This design was run with modified .lib files in place of the original ASAP7 PDK's. Gate delays, capacitances and power were changed (see the excerpt below), so these are not the results of the original ASAP7. The PDK's .lef, .gds and wire RC files are unchanged.

===== src/rtl/hex_display_slave.sv =====
// hex_display_slave: Avalon-MM register block driving six active-low
// seven-segment displays from a 24-bit value, with per-digit enable,
// leading-zero blanking and a programmable blink.

// Single-digit decoder: hex nibble to active-low segments (bit0 = a .. bit6 = g).
// A hidden digit drives all segments off.
module hex_digit (
    input  logic [3:0] nib_i,
    input  logic       show_i,
    output logic [6:0] seg_o
);

    // Nibble lookup, overridden to blank when the digit is not shown
    always_comb begin
        seg_o = 7'h7F;
        if (show_i) begin
            unique case (nib_i)
                4'h0: seg_o = 7'b1000000;
                4'h1: seg_o = 7'b1111001;
                4'h2: seg_o = 7'b0100100;
                4'h3: seg_o = 7'b0110000;
                4'h4: seg_o = 7'b0011001;
                4'h5: seg_o = 7'b0010010;
                4'h6: seg_o = 7'b0000010;
                4'h7: seg_o = 7'b1111000;
                4'h8: seg_o = 7'b0000000;
                4'h9: seg_o = 7'b0010000;
                4'hA: seg_o = 7'b0001000;
                4'hB: seg_o = 7'b0000011;
                4'hC: seg_o = 7'b1000110;
                4'hD: seg_o = 7'b0100001;
                4'hE: seg_o = 7'b0000110;
                4'hF: seg_o = 7'b0001110;
                default: seg_o = 7'h7F;
            endcase
        end
    end

endmodule

module hex_display_slave #(
    parameter int          CNT_W         = 32,
    parameter int unsigned BLINK_DIV_RST = 25_000_000
) (
    input  logic        clk,
    input  logic        reset,
    input  logic [1:0]  address,
    input  logic        read,
    input  logic        write,
    input  logic [31:0] writedata,
    output logic [31:0] readdata,
    output logic [6:0]  hex0,
    output logic [6:0]  hex1,
    output logic [6:0]  hex2,
    output logic [6:0]  hex3,
    output logic [6:0]  hex4,
    output logic [6:0]  hex5
);

    localparam int NUM_DIG = 6;

    localparam logic [1:0] A_VALUE  = 2'd0;
    localparam logic [1:0] A_CTRL   = 2'd1;
    localparam logic [1:0] A_DIV    = 2'd2;
    localparam logic [1:0] A_STATUS = 2'd3;

    // Register state
    logic [23:0]             value_q,    value_d;
    logic [NUM_DIG-1:0]      en_q,       en_d;
    logic                    lz_q,       lz_d;
    logic                    ben_q,      ben_d;
    logic [CNT_W-1:0]        div_q,      div_d;
    logic [CNT_W-1:0]        cnt_q,      cnt_d;
    logic                    phase_q,    phase_d;
    logic [31:0]             rdata_q,    rdata_d;
    logic [NUM_DIG-1:0][6:0] hex_q,      hex_d;

    logic wr_value, wr_ctrl, wr_div;
    logic cnt_wrap;

    assign wr_value = write && (address == A_VALUE);
    assign wr_ctrl  = write && (address == A_CTRL);
    assign wr_div   = write && (address == A_DIV);
    assign cnt_wrap = (cnt_q == (div_q - CNT_W'(1)));

    // Register writes; BLINK_DIV of 0 is stored as 1 so the counter always wraps
    always_comb begin
        value_d = value_q;
        en_d    = en_q;
        lz_d    = lz_q;
        ben_d   = ben_q;
        div_d   = div_q;
        if (wr_value) value_d = writedata[23:0];
        if (wr_ctrl) begin
            en_d  = writedata[NUM_DIG-1:0];
            lz_d  = writedata[8];
            ben_d = writedata[9];
        end
        if (wr_div) begin
            div_d = (writedata[CNT_W-1:0] == '0) ? CNT_W'(1) : writedata[CNT_W-1:0];
        end
    end

    // Free-running blink divider; a BLINK_DIV write restarts it in phase 0
    always_comb begin
        cnt_d   = cnt_q + CNT_W'(1);
        phase_d = phase_q;
        if (wr_div) begin
            cnt_d   = '0;
            phase_d = 1'b0;
        end else if (cnt_wrap) begin
            cnt_d   = '0;
            phase_d = ~phase_q;
        end
    end

    // Read mux from pre-edge state so a same-cycle write returns the old value
    always_comb begin
        rdata_d = rdata_q;
        if (read) begin
            unique case (address)
                A_VALUE:  rdata_d = {8'h00, value_q};
                A_CTRL:   rdata_d = {22'd0, ben_q, lz_q, 2'b00, en_q};
                A_DIV:    rdata_d = 32'(div_q);
                A_STATUS: rdata_d = {31'd0, phase_q};
                default:  rdata_d = '0;
            endcase
        end
    end

    // Per-digit visibility and decode, all from registered state only
    for (genvar i = 0; i < NUM_DIG; i++) begin : g_dig
        logic lz_hide;
        logic show;
        if (i == 0) begin : g_lz0
            assign lz_hide = 1'b0;
        end else begin : g_lzn
            assign lz_hide = lz_q && (value_q[23:4*i] == '0);
        end
        assign show = en_q[i] && !(ben_q && phase_q) && !lz_hide;
        hex_digit u_dig (
            .nib_i  (value_q[4*i +: 4]),
            .show_i (show),
            .seg_o  (hex_d[i])
        );
    end

    // State update with synchronous reset
    always_ff @(posedge clk) begin
        if (reset) begin
            value_q <= '0;
            en_q    <= '1;
            lz_q    <= 1'b0;
            ben_q   <= 1'b0;
            div_q   <= CNT_W'(BLINK_DIV_RST);
            cnt_q   <= '0;
            phase_q <= 1'b0;
            rdata_q <= '0;
            hex_q   <= {NUM_DIG{7'h7F}};
        end else begin
            value_q <= value_d;
            en_q    <= en_d;
            lz_q    <= lz_d;
            ben_q   <= ben_d;
            div_q   <= div_d;
            cnt_q   <= cnt_d;
            phase_q <= phase_d;
            rdata_q <= rdata_d;
            hex_q   <= hex_d;
        end
    end

    assign readdata = rdata_q;
    assign hex0     = hex_q[0];
    assign hex1     = hex_q[1];
    assign hex2     = hex_q[2];
    assign hex3     = hex_q[3];
    assign hex4     = hex_q[4];
    assign hex5     = hex_q[5];

endmodule


===== config.mk =====
export PLATFORM = asap7
export DESIGN_NAME = hex_display_slave
export DESIGN_NICKNAME = d
export VERILOG_FILES = /design/src/rtl/hex_display_slave.sv
export SDC_FILE = /design/constraint.sdc
export NUM_CORES = 1
export LEC_CHECK = 0
export BC_NLDM_LIB_FILES = /design/modified/asap7sc7p5t_AO_RVT_FF_nldm_211120.lib /design/modified/asap7sc7p5t_INVBUF_RVT_FF_nldm_220122.lib /design/modified/asap7sc7p5t_OA_RVT_FF_nldm_211120.lib /design/modified/asap7sc7p5t_SIMPLE_RVT_FF_nldm_211120.lib /design/modified/asap7sc7p5t_SEQ_RVT_FF_nldm_220123.lib
export BUFFER_PORTS_ARGS = -buffer_cell BUFx2_ASAP7_75t_R
export CAP_MARGIN = 25
export CORE_MARGIN = 1
export CORE_UTILIZATION = 55
export CORNER = BC
export CTS_CLUSTER_DIAMETER = 20
export CTS_CLUSTER_SIZE = 30
export DETAILED_ROUTE_END_ITERATION = 6
export GPL_TIMING_DRIVEN = 0
export PLACE_DENSITY_LB_ADDON = 0.2
export SLEW_MARGIN = 10
export SYNTH_ARGS = -nofsm -noshare
export SYNTH_HDL_FRONTEND = slang
export SYNTH_SLANG_ARGS = --single-unit
export TNS_END_PERCENT = 5

===== constraint.sdc =====
# times in ps, capacitances in fF
create_clock -name clk -period 340 [get_ports clk]
set_clock_uncertainty 15 [all_clocks]
set_input_delay 17 -clock clk [delete_from_list [all_inputs] [get_ports clk]]
set_output_delay 17 -clock clk [all_outputs]
set_load 2 [all_outputs]

===== asap7_excerpts/config.mk =====
# Excerpt of asap7/config.mk
# The design's config.mk overrides what is set with ?=.
export DONT_USE_CELLS          = *x1p*_ASAP7* *xp*_ASAP7*
export DONT_USE_CELLS          += SDF* ICG*
export MIN_ROUTING_LAYER       ?= M2
export MIN_CLK_ROUTING_LAYER   ?= M4
export MAX_ROUTING_LAYER       ?= M7

===== asap7_excerpts/tech.lef =====
# Excerpt of asap7/lef/asap7_tech_1x_201209.lef
LAYER M2
  TYPE ROUTING ;
  DIRECTION HORIZONTAL ;
  WIDTH 0.018 ;
  PITCH 0.045 0.036 ;
END M2
LAYER M3
  TYPE ROUTING ;
  DIRECTION VERTICAL ;
  PITCH 0.036 ;
  WIDTH 0.018 ;
END M3
LAYER M4
  TYPE ROUTING ;
  DIRECTION HORIZONTAL ;
  PITCH 0.048 ;
  WIDTH 0.024 ;
END M4
LAYER M5
  TYPE ROUTING ;
  DIRECTION VERTICAL ;
  PITCH 0.048 ;
  WIDTH 0.024 ;
END M5
LAYER M6
  TYPE ROUTING ;
  DIRECTION HORIZONTAL ;
  PITCH 0.064 ;
  WIDTH 0.032 ;
END M6
LAYER M7
  TYPE ROUTING ;
  DIRECTION VERTICAL ;
  PITCH 0.064 ;
  WIDTH 0.032 ;
  TYPE ROUTING ;
  DIRECTION VERTICAL ;
END M7
# Excerpt of asap7/lef/asap7sc7p5t_28_R_1x_220121a.lef
SITE asap7sc7p5t
  CLASS CORE ;
  SIZE 0.054 BY 0.270 ;
END asap7sc7p5t

===== asap7_excerpts/setRC.tcl =====
# Excerpt of asap7/setRC.tcl
# kohm/um and fF/um, for estimates until the routed wires are extracted.
set_layer_rc -layer M2 -resistance 4.62311E-02 -capacitance 1.84542E-01
set_layer_rc -layer M3 -resistance 3.63251E-02 -capacitance 1.53955E-01
set_layer_rc -layer M4 -resistance 2.03083E-02 -capacitance 1.89434E-01
set_layer_rc -layer M5 -resistance 1.93005E-02 -capacitance 1.71593E-01
set_layer_rc -layer M6 -resistance 1.18619E-02 -capacitance 1.76146E-01
set_layer_rc -layer M7 -resistance 1.25311E-02 -capacitance 1.47030E-01
set_wire_rc -signal -resistance 3.23151E-02 -capacitance 1.73323E-01
set_wire_rc -clock -resistance 5.13971E-02 -capacitance 1.44549E-01

===== asap7_excerpts/modified/cells.lib =====
/* modified .lib: these are not the original PDK's values */
/* An excerpt, not the whole library; the values are the modified ones that the flow read. It holds,
   for a selection of cell families, the type with the most instances after synthesis of run 1. It
   also covers part of the worst setup path after synthesis of run 1. Some of that path's arcs have
   their delay table, with only the index points near the path's slews and loads. Further tables are
   examples, with their first few index points only. All files have the units and conditions of the
   first. Everything else is left out. */
/* /design/modified/asap7sc7p5t_AO_RVT_FF_nldm_211120.lib (modified) */
library (asap7sc7p5t_AO_RVT_FF_nldm_211120) {
  delay_model : table_lookup;
  capacitive_load_unit (1,ff);
  leakage_power_unit : "1pW";
  time_unit : "1ps";
  voltage_unit : "1V";
  nom_voltage : 0.77;
  lu_table_template (delay_template_7x7_x1) {
    variable_1 : input_net_transition;
    variable_2 : total_output_net_capacitance;
  }
  cell (AO21x1_ASAP7_75t_R) {
    area : 0.08748;
    leakage_power () {
      value : 83.6554;
    }
    pin (Y) {
      direction : output;
      function : "(A1 * A2) + (B)";
      timing () {
        related_pin : "A1";
        timing_sense : positive_unate;
        timing_type : combinational;
        cell_rise (delay_template_7x7_x1) {
          index_1 ("5, 10, 20");
          index_2 ("0.72, 1.44, 2.88");
          values ( \
            "10.0905, 11.952, 15.2862", \
            "10.809, 12.6735, 16.0033", \
            "11.9986, 13.8972, 17.2624" \
          );
        }
      }
    }
    pin (A1) {
      direction : input;
      capacitance : 0.477406;
    }
    pin (A2) {
      direction : input;
      capacitance : 0.488313;
    }
    pin (B) {
      direction : input;
      capacitance : 0.488537;
    }
  }
}
/* /design/modified/asap7sc7p5t_INVBUF_RVT_FF_nldm_220122.lib (modified) */
library (asap7sc7p5t_INVBUF_RVT_FF_nldm_211120) {
  lu_table_template (delay_template_7x7_x1) {
    variable_1 : input_net_transition;
    variable_2 : total_output_net_capacitance;
  }
  power_lut_template (power_template_7x7_x1) {
    variable_1 : input_transition_time;
    variable_2 : total_output_net_capacitance;
  }
  cell (BUFx2_ASAP7_75t_R) {
    area : 0.0729;
    leakage_power () {
      value : 111.333;
    }
    pin (Y) {
      direction : output;
      function : "A";
      timing () {
        related_pin : "A";
        timing_sense : positive_unate;
        timing_type : combinational;
        cell_rise (delay_template_7x7_x1) {
          index_1 ("5, 10");
          index_2 ("1.44, 2.88, 5.76");
          values ( \
            "7.31481, 8.63311, 10.9707", \
            "8.19375, 9.50868, 11.8477" \
          );
        }
      }
      internal_power () {
        related_pin : "A";
        rise_power (power_template_7x7_x1) {
          index_1 ("5, 10, 20");
          index_2 ("1.44, 2.88");
          values ( \
            "0.159968, 0.167268", \
            "0.15518, 0.161536", \
            "0.151114, 0.155555" \
          );
        }
      }
    }
    pin (A) {
      direction : input;
      capacitance : 0.513567;
    }
  }
  cell (INVx1_ASAP7_75t_R) {
    area : 0.04374;
    leakage_power () {
      value : 36.8563;
    }
    pin (Y) {
      direction : output;
      function : "!A";
      timing () {
        related_pin : "A";
        timing_sense : negative_unate;
        timing_type : combinational;
        cell_rise (delay_template_7x7_x1) {
          index_1 ("5, 10, 20");
          index_2 ("0.72, 1.44");
          values ( \
            "3.80956, 5.2581", \
            "4.89367, 6.49158", \
            "6.42789, 8.5504" \
          );
        }
      }
    }
    pin (A) {
      direction : input;
      capacitance : 0.629019;
    }
  }
}
/* /design/modified/asap7sc7p5t_OA_RVT_FF_nldm_211120.lib (modified) */
library (asap7sc7p5t_OA_RVT_FF_nldm_211120) {
  lu_table_template (delay_template_7x7_x1) {
    variable_1 : input_net_transition;
    variable_2 : total_output_net_capacitance;
  }
  cell (OA211x2_ASAP7_75t_R) {
    area : 0.11664;
    leakage_power () {
      value : 83.5012;
    }
    pin (Y) {
      direction : output;
      function : "(A1 * B * C) + (A2 * B * C)";
      timing () {
        related_pin : "A1";
        timing_sense : positive_unate;
        timing_type : combinational;
        cell_rise (delay_template_7x7_x1) {
          index_1 ("5, 10");
          index_2 ("1.44, 2.88");
          values ( \
            "13.7449, 15.7929", \
            "14.7529, 16.7329" \
          );
        }
      }
    }
    pin (A1) {
      direction : input;
      capacitance : 0.438344;
    }
    pin (A2) {
      direction : input;
      capacitance : 0.462039;
    }
    pin (B) {
      direction : input;
      capacitance : 0.353984;
    }
    pin (C) {
      direction : input;
      capacitance : 0.362281;
    }
  }
}
/* /design/modified/asap7sc7p5t_SIMPLE_RVT_FF_nldm_211120.lib (modified) */
library (asap7sc7p5t_SIMPLE_RVT_FF_nldm_250407) {
  lu_table_template (delay_template_7x7) {
    variable_1 : input_net_transition;
    variable_2 : total_output_net_capacitance;
  }
  power_lut_template (power_template_7x7) {
    variable_1 : input_transition_time;
    variable_2 : total_output_net_capacitance;
  }
  cell (AND3x1_ASAP7_75t_R) {
    area : 0.08748;
    cell_leakage_power : 64.4823;
    leakage_power () {
      value : 64.4823;
    }
    pin (Y) {
      direction : output;
      function : "(A * B * C)";
    }
    pin (A) {
      direction : input;
      capacitance : 0.463859;
    }
    pin (B) {
      direction : input;
      capacitance : 0.434837;
    }
    pin (C) {
      direction : input;
      capacitance : 0.458246;
    }
  }
  cell (AND3x2_ASAP7_75t_R) {
    area : 0.10206;
    pin (Y) {
      direction : output;
      function : "(A * B * C)";
      timing () {
        related_pin : "C";
        timing_sense : positive_unate;
        timing_type : combinational;
        cell_rise (delay_template_7x7) {
          index_1 ("5, 10");
          index_2 ("1.44, 2.88");
          values ( \
            "13.9759, 15.94", \
            "14.4429, 16.4042" \
          );
        }
      }
    }
    pin (A) {
      direction : input;
      capacitance : 0.464429;
    }
    pin (B) {
      direction : input;
      capacitance : 0.434758;
    }
    pin (C) {
      direction : input;
      capacitance : 0.458318;
    }
  }
  cell (MAJx2_ASAP7_75t_R) {
    area : 0.13122;
    cell_leakage_power : 187.984;
    leakage_power () {
      value : 187.984;
    }
    pin (Y) {
      direction : output;
      function : "(A * B) + (A * C) + (B * C)";
      timing () {
        related_pin : "A";
        timing_sense : positive_unate;
        timing_type : combinational;
        cell_rise (delay_template_7x7) {
          index_1 ("5, 10, 20");
          index_2 ("1.44, 2.88");
          values ( \
            "13.3966, 15.4693", \
            "14.561, 16.6304", \
            "16.8642, 18.9274" \
          );
        }
      }
    }
    pin (A) {
      direction : input;
      capacitance : 0.52147;
    }
    pin (B) {
      direction : input;
      capacitance : 0.988053;
    }
    pin (C) {
      direction : input;
      capacitance : 0.850877;
    }
  }
  cell (NAND2x1_ASAP7_75t_R) {
    area : 0.08748;
    cell_leakage_power : 86.8971;
    leakage_power () {
      value : 86.8971;
    }
    pin (Y) {
      direction : output;
      function : "(!A) + (!B)";
      timing () {
        related_pin : "A";
        timing_sense : negative_unate;
        timing_type : combinational;
        cell_rise (delay_template_7x7) {
          index_1 ("5, 10");
          index_2 ("0.72, 1.44");
          values ( \
            "5.11826, 6.43975", \
            "6.20003, 7.52941" \
          );
        }
      }
      internal_power () {
        related_pin : "B";
        rise_power (power_template_7x7) {
          index_1 ("5, 10");
          index_2 ("0.72, 1.44, 2.88");
          values ( \
            "0.233093, 0.254846, 0.274749", \
            "0.212594, 0.231467, 0.253419" \
          );
        }
      }
    }
    pin (A) {
      direction : input;
      capacitance : 0.917133;
    }
    pin (B) {
      direction : input;
      capacitance : 0.918467;
    }
  }
  cell (NOR2x1_ASAP7_75t_R) {
    area : 0.08748;
    cell_leakage_power : 30.2761;
    leakage_power () {
      value : 30.2761;
    }
    pin (Y) {
      direction : output;
      function : "(!A * !B)";
      timing () {
        related_pin : "A";
        timing_sense : negative_unate;
        timing_type : combinational;
        cell_rise (delay_template_7x7) {
          index_1 ("5, 10");
          index_2 ("0.72, 1.44");
          values ( \
            "5.35426, 6.84497", \
            "6.316, 7.85429" \
          );
        }
      }
    }
    pin (A) {
      direction : input;
      capacitance : 1.12212;
    }
    pin (B) {
      direction : input;
      capacitance : 1.13732;
    }
  }
  cell (OR2x2_ASAP7_75t_R) {
    area : 0.08748;
    pin (Y) {
      direction : output;
      function : "(A) + (B)";
      timing () {
        related_pin : "B";
        timing_sense : positive_unate;
        timing_type : combinational;
        cell_fall (delay_template_7x7) {
          index_1 ("5, 10, 20");
          index_2 ("1.44, 2.88");
          values ( \
            "12.4933, 14.3777", \
            "13.6411, 15.5288", \
            "15.9736, 17.8508" \
          );
        }
      }
    }
    pin (A) {
      direction : input;
      capacitance : 0.424848;
    }
    pin (B) {
      direction : input;
      capacitance : 0.423311;
    }
  }
  cell (OR3x1_ASAP7_75t_R) {
    area : 0.08748;
    cell_leakage_power : 81.5435;
    leakage_power () {
      value : 81.5435;
    }
    pin (Y) {
      direction : output;
      function : "(A) + (B) + (C)";
    }
    pin (A) {
      direction : input;
      capacitance : 0.483734;
    }
    pin (B) {
      direction : input;
      capacitance : 0.453758;
    }
    pin (C) {
      direction : input;
      capacitance : 0.478238;
    }
  }
  cell (OR4x1_ASAP7_75t_R) {
    area : 0.10206;
    pin (Y) {
      direction : output;
      function : "(A) + (B) + (C) + (D)";
      timing () {
        related_pin : "C";
        timing_sense : positive_unate;
        timing_type : combinational;
        cell_fall (delay_template_7x7) {
          index_1 ("10, 20, 40");
          index_2 ("0.72, 1.44, 2.88, 5.76");
          values ( \
            "19.9464, 22.1556, 25.7821, 31.8822", \
            "21.307, 23.5134, 27.1401, 33.2424", \
            "23.5979, 25.8877, 29.5598, 35.727" \
          );
        }
      }
      timing () {
        related_pin : "D";
        timing_sense : positive_unate;
        timing_type : combinational;
        cell_fall (delay_template_7x7) {
          index_1 ("5, 10, 20, 40");
          index_2 ("0.72, 1.44, 2.88, 5.76, 11.52");
          values ( \
            "19.6176, 21.8334, 25.4578, 31.559, 42.4298", \
            "20.2297, 22.444, 26.0645, 32.1651, 43.0355", \
            "21.3895, 23.6098, 27.2302, 33.3197, 44.2022", \
            "23.2195, 25.4869, 29.1595, 35.301, 46.196" \
          );
        }
      }
    }
    pin (A) {
      direction : input;
      capacitance : 0.486128;
    }
    pin (B) {
      direction : input;
      capacitance : 0.454097;
    }
    pin (C) {
      direction : input;
      capacitance : 0.453127;
    }
    pin (D) {
      direction : input;
      capacitance : 0.466528;
    }
  }
  cell (OR5x1_ASAP7_75t_R) {
    area : 0.11664;
    pin (Y) {
      direction : output;
      function : "(A) + (B) + (C) + (D) + (E)";
      timing () {
        related_pin : "C";
        timing_sense : positive_unate;
        timing_type : combinational;
        cell_fall (delay_template_7x7) {
          index_1 ("10, 20, 40");
          index_2 ("0.72, 1.44, 2.88, 5.76");
          values ( \
            "23.6232, 26.0704, 30.0372, 36.5786", \
            "25.0051, 27.4502, 31.4152, 37.9575", \
            "27.5202, 30.0072, 34.0006, 40.5701" \
          );
        }
      }
    }
    pin (A) {
      direction : input;
      capacitance : 0.419832;
    }
    pin (B) {
      direction : input;
      capacitance : 0.386634;
    }
    pin (C) {
      direction : input;
      capacitance : 0.385151;
    }
    pin (D) {
      direction : input;
      capacitance : 0.385451;
    }
    pin (E) {
      direction : input;
      capacitance : 0.41562;
    }
  }
  cell (XNOR2x2_ASAP7_75t_R) {
    area : 0.16038;
    cell_leakage_power : 219.198;
    leakage_power () {
      value : 219.198;
    }
    pin (Y) {
      direction : output;
      function : "(A * B) + (!A * !B)";
    }
    pin (A) {
      direction : input;
      capacitance : 0.952371;
    }
    pin (B) {
      direction : input;
      capacitance : 0.892619;
    }
  }
  cell (XOR2x2_ASAP7_75t_R) {
    area : 0.16038;
    pin (Y) {
      direction : output;
      function : "(A * !B) + (!A * B)";
      timing () {
        related_pin : "B";
        timing_sense : non_unate;
        timing_type : combinational;
        cell_rise (delay_template_7x7) {
          index_1 ("10, 20, 40");
          index_2 ("1.44, 2.88, 5.76");
          values ( \
            "16.7588, 18.4917, 21.4414", \
            "18.7125, 20.444, 23.3951", \
            "21.6355, 23.3592, 26.3065" \
          );
        }
      }
    }
    pin (A) {
      direction : input;
      capacitance : 0.876327;
    }
    pin (B) {
      direction : input;
      capacitance : 0.951931;
    }
  }
}
/* /design/modified/asap7sc7p5t_SEQ_RVT_FF_nldm_220123.lib (modified) */
library (asap7sc7p5t_SEQ_RVT_FF_nldm_220123) {
  lu_table_template (delay_template_7x7) {
    variable_1 : input_net_transition;
    variable_2 : total_output_net_capacitance;
  }
  power_lut_template (passive_power_template_7x1) {
    variable_1 : input_transition_time;
  }
  cell (DFFHQNx1_ASAP7_75t_R) {
    area : 0.2916;
    leakage_power () {
      value : 111.517;
    }
    pin (QN) {
      direction : output;
      function : "IQN";
      timing () {
        related_pin : "CLK";
        timing_sense : non_unate;
        timing_type : rising_edge;
        cell_fall (delay_template_7x7) {
          index_1 ("5, 10, 20");
          index_2 ("2.88, 5.76, 11.52");
          values ( \
            "32.0054, 38.8276, 50.2064", \
            "33.1831, 40.0046, 51.372", \
            "35.2698, 42.0934, 53.4842" \
          );
        }
      }
    }
    pin (CLK) {
      direction : input;
      capacitance : 0.407168;
      internal_power () {
        when : "(!D * !QN)";
        fall_power (passive_power_template_7x1) {
          index_1 ("5, 10");
          values ( \
            "0.759136, 0.753008" \
          );
        }
      }
    }
    pin (D) {
      direction : input;
      capacitance : 0.484653;
    }
    ff (IQN,IQNN) {
      clocked_on : "CLK";
      next_state : "!D";
    }
  }
}

The following results are with the modified .lib, not the original.
Word level (Yosys, flattened, before mapping)
Memory sizes are Yosys's and may differ from the RTL's. A register that Yosys moved wholly into a read port is not among the register bits. Index checks and enable logic that the tools add are counted.

Flip-flop bits (word level): 129. Bits in latches: 0. Memory bits (writable): 0. ROM bits: 672. Output and inout port bits: 74. Word-level logic and storage cells: 70. Memories kept: 6.

Memories: (name not given) (depth 16, width 7, rd ports 1, clocked after Yosys merged registers in 1, write ports 0, line 17) `unique case (nib_i)`; (name not given) (depth 16, width 7, rd ports 1, clocked after Yosys merged registers in 1, write ports 0, line 17); (name not given) (depth 16, width 7, rd ports 1, clocked after Yosys merged registers in 1, write ports 0, line 17); (name not given) (depth 16, width 7, rd ports 1, clocked after Yosys merged registers in 1, write ports 0, line 17); (name not given) (depth 16, width 7, rd ports 1, clocked after Yosys merged registers in 1, write ports 0, line 17); (name not given) (depth 16, width 7, rd ports 1, clocked after Yosys merged registers in 1, write ports 0, line 17).

Add/sub/neg operators: 2. Multiply operators: 0. Div/mod/pow operators: 0. Order comparisons: 0. Equality and inequality tests: 4. Shifts and indexed selects: 0. Mux-type cells: 2. Bitwise gates (word level): 7. Reductions and logical operators: 41.

Operator list (number): case mux 32 bit (4 select lines) (1); adder 32 x 1 -> 32 bit, second input constant (1); == test 32 bit (1); zero test 32 bit (1); two-way mux 32 bit (1); subtractor 32 x 1 -> 32 bit, second input constant (1); logical AND 1 bit (20); zero test 20 bit (1); zero test 16 bit (1); OR reduction 2 bit (7); zero test 12 bit (1); zero test 8 bit (1); NOT 1 bit (7); zero test 1 bit (6); == test 2 bit, second input constant (2); zero test 4 bit (1); OR reduction 3 bit (1); == test 2 x 1 -> 1 bit, second input constant (1); zero test 2 bit (1).

Logic depth before layout (Yosys ltp)
Gate-level depths: netlist of run 1.

Word-level depth: 6. Mapped depth: 12. Gate-level depth less buffers: 8.

Cells and area by module
From an unflattened synthesis of run 1, not the netlist that was laid out.

Cell total of the unflattened synthesis: 1323. Area total of the unflattened synthesis: 157.406 um^2.

Modules (own cells, without submodules): hex_display_slave (instances 1, cells each 1080, area each 133.363 um^2, sequential area each 49.864 um^2); hex_digit (g_dig[0].u_dig ...) (instances 5, cells each 40, area each 3.980 um^2, sequential area each 0.000 um^2); hex_digit (g_dig[1].u_dig) (instances 1, cells each 43, area each 4.141 um^2, sequential area each 0.000 um^2).

Worst setup path after synthesis of run 1
OpenSTA, ideal clock, no wires.

Path kind: reg-to-reg. From: register cnt_q[0]. To: register cnt_q[31]. Setup time: 11.5 ps. Data arrival time: 216.9 ps. Setup slack: 96.6 ps. Cell stages (with the launch flop): 9. Buffers on the path: 0. Clock period less this slack: 243.4 ps. Cells stage by stage: DFFHQNx1 -> OR5x1 -> OR5x1 -> OR4x1 -> OR2x2 -> OR4x1 -> OR4x1 -> XOR2x2 -> AND3x2.

Cells in the longest elaborated chain, start to end: 2. Elaborated cells on any way between the ends: 3. Classes of those cells: add/sub (1); eq/ne (1); reduce/logical (1).

RTL lines: start: declaration (line 73) `logic [CNT_W-1:0] cnt_q, cnt_d;`; start signal: assignment (line 166) `cnt_q <= cnt_d;`; parallel branches: the longest is 2 deep, another holds adder 32 x 1 -> 32 bit.

Several ways; the timed one is not identified. A chain may end at the register's enable or synchronous reset.

Worst setup path in the final report of run 1
Same ends and word-level chain as after synthesis.

Cells and area after synthesis of run 1, for the excerpt's cell types
Instances and area: DFFHQNx1 (number 171, total area 49.864 um^2); BUFx2 (number 156, total area 11.372 um^2); INVx1 (number 137, total area 5.992 um^2); NAND2x1 (number 114, total area 9.973 um^2); OA211x2 (number 85, total area 9.914 um^2); OR3x1 (number 59, total area 5.161 um^2); AND3x1 (number 57, total area 4.986 um^2); AO21x1 (number 45, total area 3.937 um^2); XNOR2x2 (number 37, total area 5.934 um^2); OR2x2 (number 37, total area 3.237 um^2); NOR2x1 (number 29, total area 2.537 um^2); XOR2x2 (number 23, total area 3.689 um^2); OR4x1 (number 13, total area 1.327 um^2); OR5x1 (number 8, total area 0.933 um^2); MAJx2 (number 6, total area 0.787 um^2); AND3x2 (number 1, total area 0.102 um^2); other types (15) (number 206, total area 23.445 um^2); total (number 1184, total area 143.190 um^2).

Cell delays on the worst setup path before layout of run 1
OpenSTA, ideal clock, no wires.

Path kind: reg-to-reg. Launch clock arrival: 0.0 ps.

Arcs: DFFHQNx1 (pins CLK -> QN, edge in and out rise -> fall, input slew 0.0 ps, load 4.66 fF, arc delay 35.0 ps, output arrival 35.0 ps); OR5x1 (pins C -> Y, edge in and out fall -> fall, input slew 25.4 ps, load 3.43 fF, arc delay 33.4 ps, output arrival 68.4 ps); OR5x1 (pins C -> Y, edge in and out fall -> fall, input slew 19.5 ps, load 2.70 fF, arc delay 30.8 ps, output arrival 99.2 ps); OR4x1 (pins C -> Y, edge in and out fall -> fall, input slew 16.7 ps, load 1.77 fF, arc delay 23.9 ps, output arrival 123.1 ps); OR2x2 (pins B -> Y, edge in and out fall -> fall, input slew 11.8 ps, load 2.84 fF, arc delay 15.9 ps, output arrival 139.0 ps); OR4x1 (pins D -> Y, edge in and out fall -> fall, input slew 8.9 ps, load 3.19 fF, arc delay 26.6 ps, output arrival 165.6 ps); OR4x1 (pins D -> Y, edge in and out fall -> fall, input slew 17.1 ps, load 1.37 fF, arc delay 23.1 ps, output arrival 188.7 ps); XOR2x2 (pins B -> Y, edge in and out fall -> rise, input slew 10.3 ps, load 0.46 fF, arc delay 15.6 ps, output arrival 204.3 ps); AND3x2 (pins C -> Y, edge in and out rise -> rise, input slew 4.1 ps, load 0.48 fF, arc delay 12.6 ps, output arrival 216.9 ps).

Data arrival time: 216.9 ps. Required time: 313.5 ps. Setup slack: 96.6 ps.

The following results are with the modified .lib, not the original.
==> results of run 1 <==
[final timing paths]
| check | slack (ps) | from | to |
|---|---|---|---|
| worst max-delay path | 82 | cnt_q[0] | cnt_q[31] |
| worst min-delay path | 2 | writedata[26] | div_q[26] |
| worst max register to register | 82 | cnt_q[0] | cnt_q[31] |
| worst min register to register | 19 | cnt_q[4] | cnt_q[4] |
[per-stage QoR]
| step | utilization | instance area (um2) | worst slack (ps) | std cells | hold WS [ps] |
|---|---|---|---|---|---|
| floorplan | - | 143.2 | 96.63 | 1184 | 9.012 |
| global placement | 0.6033 | 154.7 | 83.49 | 1412 | 16.28 |
| detailed placement | 0.6033 | 154.7 | 81.81 | 1412 | 16.52 |
| CTS | 0.6447 | 165.3 | 81.88 | 1520 | 0.6769 |
| global route | 0.6447 | 165.3 | 75.83 | 1520 | 0.3828 |
| finish | 0.6447 | 165.3 | 81.80 | 1520 | 2.377 |
[cells by family after synthesis]
family,count (synthesis),share of synthesized area
AOI/OAI and AO/OA,250,0.1988
xor gates and xnor gates,60,0.06720
adders and majority gates,6,0.005498
buffers and inverters,294,0.1219
DFF,171,0.3482
and+or+nand+nor,403,0.2584
[cell type report]
class | count | area share
multi-input cells | 719 | 0.4591
plain buffers | 157 | 0.06934
repair buffers | 186 | 0.08205
clock inverters | 14 | 0.009881
clock buffers | 18 | 0.02082
well taps | 118 | 0.02082
inverters | 137 | 0.03626
flip-flops and latches | 171 | 0.3017
[critical path: cells and delay by family (launching register included)]
family / cells / cell delay, ps
simple gates: 7 / 177
xor+xnor: 1 / 16
flops: 1 / 39
[cells in the final DEF (no fill, tap or decap), types with 8 or more instances in the layout]
master and count:
AND2x2 31, XOR2x2 23, AO221x1 25, INVx1 137
OR2x2 37, BUFx2 343, BUFx10 16, AO21x1 45
OA21x2 52, OR4x1 13, AND5x1 8, AOI21x1 16
OAI21x1 15, OR3x1 59, AND4x1 39, NOR2x1 29
DFFHQNx1 171, AND3x1 57, NAND2x1 114, OA211x2 85
XNOR2x2 37, OR5x1 8
[metal layers]
metal  GRT usage  vias up  wire (um)
M7             0        -          0
M3        0.2376      713       1557
M6             0        0          0
M2        0.2794     5909       1187
M1             -     4365          -
M5       0.02630        0         86
M4       0.02208      102        332
[registers in the layout (all words and copies together), names as in the netlist]
| signal | count |
|---|---|
| hex2 | 7 |
| div_q | 32 |
| hex3 | 7 |
| readdata | 32 |
| en_q | 6 |
| cnt_q | 32 |
| hex5 | 7 |
| hex1 | 7 |
| ben_q | 1 |
| hex0 | 7 |
| lz_q | 1 |
| phase_q | 1 |
| hex4 | 7 |
| value_q | 24 |
[power groups by stage]
stage               registers (mW)  clock network, mW  logic (mW)
finish                       0.872              0.498       0.322
global route                 0.873              0.522       0.338
CTS                          0.874              0.502       0.322
detailed placement           0.888                  0       0.306
global placement             0.888                  0       0.304
floorplan                    0.884                  0       0.244
==> impl_metrics.yaml, run 1 <==
cells_and_area:
  seqCellArea_um2: 49.86
  multi_input_area_um2: 75.87
  drive_above_1_share: 0.4629
  diodes: 0
  fill_cells: 1449
  fin_nets: 1427
  syn_to_final_growth_pct: 15.42
power:
  pwr-share-comb: 0.190
  powerDensity_nw_per_um2: 10240
  clkPwrFrac: 0.294
  vdd.ir_drop.worst_mv: 5.066
  p_sw_mw: 0.4507
  total_power_mw: 1.692
  p_leak_nw: 111.4
  p_int_mw: 1.242
  p_seq_frac: 0.515
  p_sw_frac: 0.2663
clock_tree:
  clockRootBuffer: "BUFx4"
  cts.path.max_buffers: 2
  cts_setup_buffers: 0
  clkLatencyLatePin_ps: 34
  htreeDepth: 4
  ctsHoldBuffers: 76
  post_cts_resize_count: 0
  cts_tree: "built"
  clk_pin_slew_ps: 8
  clkSinkCount: 171
  cts_made_buffers: 17
sta:
  setup_tns_ps: 0
  drv_slew: 0
  relSlewSlack: 0.8834
  finalCritPeriodShare: 0.7594
  rsz0062_at_grt: "false"
  period_needed_ps: 258.2
  timing.fmax_mhz: 3873
  setup_viol_count_final: 0
  worst_pin_slew_ps: 37.31
  hold_viol: 0
hold_path:
  holdPathStages: 5
  hold_class: "in2reg"
placement:
  dpl.hpwl_mm: 2.360
  gp_congestion: 0.5984
  numPortBuffers: 110
detailed_routing:
  dr.pass1.iters: 4
  post_drt_wl_per_cell_um: 2.081
  ant_nets: 0
  drt_iter0_drc: 269
  wirelength_mm: 3.163
  routed_via_density: 7.295
  drcViolationCount: 0
  num_vias: 11090
setup_path:
  cp.required_ps: 349
  crit_chain: "OR5x1, OR5x1, OR4x1, OR2x2, OR4x1, OR4x1, XOR2x2, AND3x2"
  cp-end-kind: "register"
  crit_slowest_cell: "DFFHQNx1"
  worstSetupStartpointType: "register"
  crit_fanout: 7
  arrival_ps: 268
  rr_worst_depth: 8
  crit_path_max_incr_delay_ps: 39
  crit_type: "reg2reg"
  cp_common_cell: "OR4x1"
synth:
  synth_warnings: 1
  yosys-top-cells-area: "DFFHQNx1 (35%), BUFx2 (7.9%), NAND2x1 (7.0%)"
  ys_seq_area_frac: 0.3482
  yosysTopAreaCellShare: 0.3482
  yosysUniqueCellTypes: 31
  yosysMostFrequentCell: "DFFHQNx1"
  synth_common_cells: "DFFHQNx1 (171), BUFx2 (156), INVx1 (137)"
  synthesis.nets: 1222
  syn_inst: 1184
  async_reset_ff_frac: 0
  yosysTopAreaCell: "DFFHQNx1"
  synth.avg_cell_area_um2: 0.1209
  synth-seq-cells: 171
  syn_area_um2: 143.2
  synthFlopType: "DFFHQNx1"
grt:
  grt_overflow: 0
  grt.total_usage: 0.1161
  grt_pass1_vias: 9645
  grt_first_pass_wirelength_mm: 4.868
  grt_max_degree: 17
floorplan:
  coreArea_um2: 256.3
  die_h_um: 18.14
  dieArea_um2: 328.9
  num_rows: 59
  ios: 112
  start_util: 0.5586
  die_w_um: 18.14
outcome:
  outcome: "finished, final reports clean"
run:
  maxCapViolations: 0
Note: power is estimated with default switching activity, not from simulation.
==> run 2, diff against run 1 <==
==> constraint.sdc (replaced) <==
# times in ps, capacitances in fF
create_clock -name clk -period 260 [get_ports clk]
set_clock_uncertainty 15 [all_clocks]
set_input_delay 13 -clock clk [delete_from_list [all_inputs] [get_ports clk]]
set_output_delay 13 -clock clk [all_outputs]
set_load 2 [all_outputs]
The following results are with the modified .lib, not the original.
==> run 2 against run 1 <==
  * Via count rose by 3.2%
  * Final cell count grew 3.4%
  * Sequential cell count is the same
  * Clock power is 32% higher
  * Sequential power increased by 31%
  * Utilization is 1.5 points higher
  * Global-route usage rose by 0.23 points
  * Hold slack lost 1.8 ps
  * Die area is the same
  * Highest routed layer unchanged
  * Wire length is 2.6% higher
  * Maximum frequency grew 1.4%
  * Setup slack got worse by 76 ps
  * Largest cell class unchanged
==> impl_metrics.yaml, run 2 (same netlist as run 1, synthesis figures left out) <==
clock_tree:
  htreeDepth: 4
  clockRootBuffer: "BUFx4"
  cts.path.max_buffers: 2
  clkSinkCount: 171
  cts_tree: "built"
  clk_pin_slew_ps: 10
  clkLatencyLatePin_ps: 34
  cts_made_buffers: 17
grt:
  grt_first_pass_wirelength_mm: 4.969
  grt.total_usage: 0.1184
  grt_pass1_vias: 9999
  grt_overflow: 0
  grt_max_degree: 17
cells_and_area:
  fin_nets: 1478
  layout.cells.non_filler: 1571
  fin_area_um2: 169.0
  diodes: 0
  drive_above_1_share: 0.4831
  fin_util: 0.6594
  syn_to_final_growth_pct: 18.05
  final_cell_mix: "BUFx2 (392), DFFHQNx1 (169), INVx1 (137), NAND2x1 (114), OA211x2 (85)"
  final_common_cell: "BUFx2"
hold_path:
  hold_class: "in2reg"
  holdPathStages: 5
  min_to: "div_q[15]"
  hp-start: "writedata[15]"
power:
  vdd.ir_drop.worst_mv: 6.201
  powerDensity_nw_per_um2: 13190
  p_leak_nw: 115.3
  total_power_mw: 2.230
floorplan:
  die_w_um: 18.14
  dieArea_um2: 328.9
  num_rows: 59
  start_util: 0.5586
  die_h_um: 18.14
  ios: 112
  coreArea_um2: 256.3
setup_path:
  crit_type: "reg2reg"
  cp.required_ps: 270
  rr_worst_depth: 8
  arrival_ps: 264
  regToRegEndpoint: "cnt_q[31]"
  worstSetupStartpointType: "register"
  r2r_slack_ps: 5
  cp-end-kind: "register"
  crit-reg2reg-launch: "cnt_q[0]"
  crit_fanout: 7
sta:
  fin_hold_ws_ps: 0.5887
  rsz0062_at_grt: "false"
  finalCritPeriodShare: 0.9791
  timing.fmax_mhz: 3928
  period_needed_ps: 254.6
  hold_viol: 0
  relSlewSlack: 0.8829
  setup_viol_count_final: 0
  setup_tns_ps: 0
  setup_ws_ps: 5.440
  worst_pin_slew_ps: 37.46
  drv_slew: 0
detailed_routing:
  drt_iter0_drc: 257
  routed_via_density: 7.281
  post_drt_wl_per_cell_um: 2.065
  ant_nets: 0
  drcViolationCount: 0
  num_vias: 11440
  dr.pass1.iters: 4
  wirelength_mm: 3.244
placement:
  dpl.hpwl_mm: 2.360
  place_ws_ps: 1.812
  gp_congestion: 0.5984
  dpl.cell_count: 1412
  numPortBuffers: 110
  post_dp_cell_area_um2: 154.7
outcome:
  outcome: "finished, final reports clean"
run:
  maxCapViolations: 0
==> run 2: changes by cell type in the layout (fill, tap and decap cells not counted), sizes merged <==
| cell | previous run | this run |
|---|---|---|
| BUF | 361 | 412 |
==> run 2: timing repair <==
| item | CTS | global route |
|---|---|---|
| endpoints found under the setup margin | 0 | 1 |
| endpoints found under the hold margin | 91 | 2 |
| setup buffers | 0 | 2 |
| hold buffers | 123 | 2 |
| resized for setup | 0 | 2 |
==> run 2: worst max-delay path by stage <==
stage	from	to	slack [ps]	cells past startpoint
2_1_floorplan	cnt_q[0]	cnt_q[31]	17	8
3_3_place_gp	cnt_q[0]	cnt_q[31]	3	8
3_5_place_dp	cnt_q[0]	cnt_q[31]	2	8
4_1_cts	cnt_q[0]	cnt_q[31]	2	8
5_1_grt	cnt_q[1]	cnt_q[31]	0.3	8
6_report	cnt_q[0]	cnt_q[31]	5	8
==> run 2: layer usage <==
metal | vias to the layer above | track usage | wire length (um)
M6 | 0 | 0 | 0
M5 | 0 | 0.02581 | 88
M4 | 111 | 0.02292 | 340
M7 | - | 0 | 0
M3 | 725 | 0.2463 | 1623
M2 | 6136 | 0.2806 | 1192
M1 | 4467 | - | -
==> run 2: critical path: stages (launching register included) <==
cell and delay (ps):
DFFHQNx2 40, OR5x1 31, OR5x1 33, OR4x1 26
OR2x2 17, OR4x1 28, OR4x1 24, XOR2x2 16
AND3x2 13
==> run 2: area by class of cell <==
| type | count | area [um2] |
|---|---|---|
| tap | 118 | 3.441 |
| sequential | 171 | 49.89 |
| multi-input combinational | 719 | 75.87 |
| buffer | 157 | 11.46 |
| clock buffer | 18 | 3.441 |
| inverter | 137 | 5.992 |
| timing repair buffer | 237 | 17.31 |
| clock inverter | 14 | 1.633 |
| fill | 1418 | 87.31 |
==> run 2: power breakdown <==
group          internal, mW  total [mW]  switching, mW
combinational         0.227       0.434          0.207
sequential             1.11        1.14         0.0298
clock                 0.295       0.655          0.360
==> run 3, diff against run 2 <==
--- a/config.mk
+++ b/config.mk
@@ -19,5 +19,7 @@
 export SLEW_MARGIN = 10
 export SYNTH_ARGS = -nofsm -noshare
 export SYNTH_HDL_FRONTEND = slang
+export SYNTH_HIERARCHICAL = 1
+export SYNTH_MINIMUM_KEEP_SIZE = 0
 export SYNTH_SLANG_ARGS = --single-unit
 export TNS_END_PERCENT = 5
The following results are with the modified .lib, not the original.
==> run 3 against run 2 <==
  * Utilization down 1.2 points
  * Maximum frequency up 9.1%
  * Power up 2.0%
  * Largest cell class unchanged
  * Final cell count up 8.9%
  * Non-clock buffer count up 33
  * Sequential power about the same
==> impl_metrics.yaml, run 3 <==
clock_tree:
  clockRootBuffer: "BUFx4"
  clkLatencyLatePin_ps: 34
  htreeDepth: 4
  cts_tree: "built"
  clkSinkCount: 171
  cts.path.max_buffers: 2
  cts_made_buffers: 17
  clk_pin_slew_ps: 8
setup_path:
  crit_type: "reg2reg"
  setup.worst_path.start: "div_q[4]"
  crit_fanout: 10
  rr_worst_depth: 8
  cp-end-kind: "register"
  regToRegEndpoint: "cnt_q[30]"
  cp.required_ps: 273
  r2r_slack_ps: 27
  crit-reg2reg-launch: "div_q[4]"
  arrival_ps: 246
  worstSetupStartpointType: "register"
synth:
  synth-seq-cells: 171
  synth_common_cells: "DFFHQNx1 (171), BUFx2 (169), INVx1 (150)"
  yosysTopAreaCellShare: 0.3168
  synthesis.nets: 1361
  synth_warnings: 38
  async_reset_ff_frac: 0
  ys_seq_area_frac: 0.3168
  yosysMostFrequentCell: "DFFHQNx1"
  yosysTopAreaCell: "DFFHQNx1"
  syn_inst: 1323
  syn_area_um2: 157.4
  yosysUniqueCellTypes: 47
  yosys-top-cells-area: "DFFHQNx1 (32%), BUFx2 (7.8%), OA211x2 (6.7%)"
  synthFlopType: "DFFHQNx1"
  synth.avg_cell_area_um2: 0.1190
hold_path:
  hp-start: "reset"
  holdPathStages: 5
  hold_class: "in2reg"
  min_to: "hex4[1]"
cells_and_area:
  fin_util: 0.6474
  fin_nets: 1613
  drive_above_1_share: 0.5161
  syn_to_final_growth_pct: 16.00
  final_common_cell: "BUFx2"
  final_cell_mix: "BUFx2 (404), DFFHQNx1 (171), INVx1 (150), NAND2x1 (119), OA211x2 (91)"
  layout.cells.non_filler: 1711
  fin_area_um2: 182.6
  diodes: 0
detailed_routing:
  ant_nets: 0
  dr.pass1.iters: 4
  wirelength_mm: 3.485
  num_vias: 12300
  drt_iter0_drc: 268
  routed_via_density: 7.188
  drcViolationCount: 0
  routed-wl-m4_um: 254
  route.m3.wl_mm: 1.915
  post_drt_wl_per_cell_um: 2.037
  wl_m2_mm: 1.209
sta:
  relSlewSlack: 0.8660
  timing.fmax_mhz: 4286
  setup_ws_ps: 26.68
  worst_pin_slew_ps: 42.89
  period_needed_ps: 233.3
  rsz0062_at_grt: "false"
  setup_viol_count_final: 0
  hold_viol: 0
  finalCritPeriodShare: 0.8974
  fin_hold_ws_ps: 1.170
  drv_slew: 0
  setup_tns_ps: 0
power:
  total_power_mw: 2.274
  vdd.ir_drop.worst_mv: 4.660
  powerDensity_nw_per_um2: 12460
  p_leak_nw: 133.7
grt:
  grt.total_usage: 0.1151
  grt_max_degree: 17
  grt_first_pass_wirelength_mm: 5.314
  grt_pass1_vias: 10840
  grt_overflow: 0
placement:
  place_ws_ps: 24.59
  dpl.cell_count: 1558
  gp_congestion: 0.6042
  dpl.hpwl_mm: 2.561
  numPortBuffers: 111
  post_dp_cell_area_um2: 169.1
floorplan:
  start_util: 0.5581
  coreArea_um2: 282.0
  dieArea_um2: 357.9
  num_rows: 62
  die_w_um: 18.92
  die_h_um: 18.92
  ios: 112
run:
  maxCapViolations: 0
outcome:
  outcome: "finished, final reports clean"
==> run 3: cell families (layout without fill, tap and decap cells) <==
logic type | Yosys count | after routing | share of synthesized area
AOI/OAI and AO/OA | 235 | 235 | 0.1708
xor gates and xnor gates | 70 | 70 | 0.07142
adders and majority gates | 6 | 6 | 0.005002
buffers and inverters | 364 | 628 | 0.1480
DFF | 171 | 171 | 0.3168
and+or+nand+nor | 477 | 477 | 0.2880
==> run 3: per-layer routing <==
layer,up-vias,track usage,part of all wire
M7,-,0,0
M6,0,0,0
M5,0,0.02975,0.031
M4,122,0.01933,0.073
M3,765,0.2631,0.55
M2,6549,0.2416,0.35
M1,4863,-,-
==> run 3: critical path: stages (launching register included) <==
cell and delay (ps):
DFFHQNx1 41, AND5x2 27, AND5x2 25, AND5x1 23, XNOR2x2 17, OR5x1 23
OR4x1 30, BUFx2 14, AND3x2 9
==> run 3: report_power, final <==
| part | internal (mW) | switching [mW] | total (mW) |
|---|---|---|---|
| Combinational | 0.272 | 0.230 | 0.503 |
| Sequential | 1.11 | 0.0310 | 1.14 |
| Clock | 0.310 | 0.317 | 0.627 |
==> run 3: repair_timing <==
item | 4_1_cts | 5_1_grt
hold endpoints to repair | 130 | 5
resized for setup | 0 | 0
setup buffers | 0 | 0
hold buffers | 118 | 4
endpoints found under the setup margin | 0 | 0
==> run 3: layout make-up <==
class	instances	area [um2]
Clock inverter	9	0.5395
Sequential cell	171	49.86
Tap cell	124	3.616
Buffer	194	15.35
Fill cell	1491	99.45
Timing Repair Buffer	233	16.99
Multi-Input combinational cell	788	84.24
Clock buffer	22	4.039
Inverter	170	7.946
==> run 3: worst max path at each step <==
stage / end / slack (ps) / cells after the start
2_1_floorplan: cnt_q[31] / 38 / 8
3_3_place_gp: cnt_q[31] / 25 / 8
3_5_place_dp: cnt_q[31] / 25 / 8
4_1_cts: cnt_q[31] / 27 / 8
5_1_grt: cnt_q[31] / 23 / 8
6_report: cnt_q[30] / 27 / 8
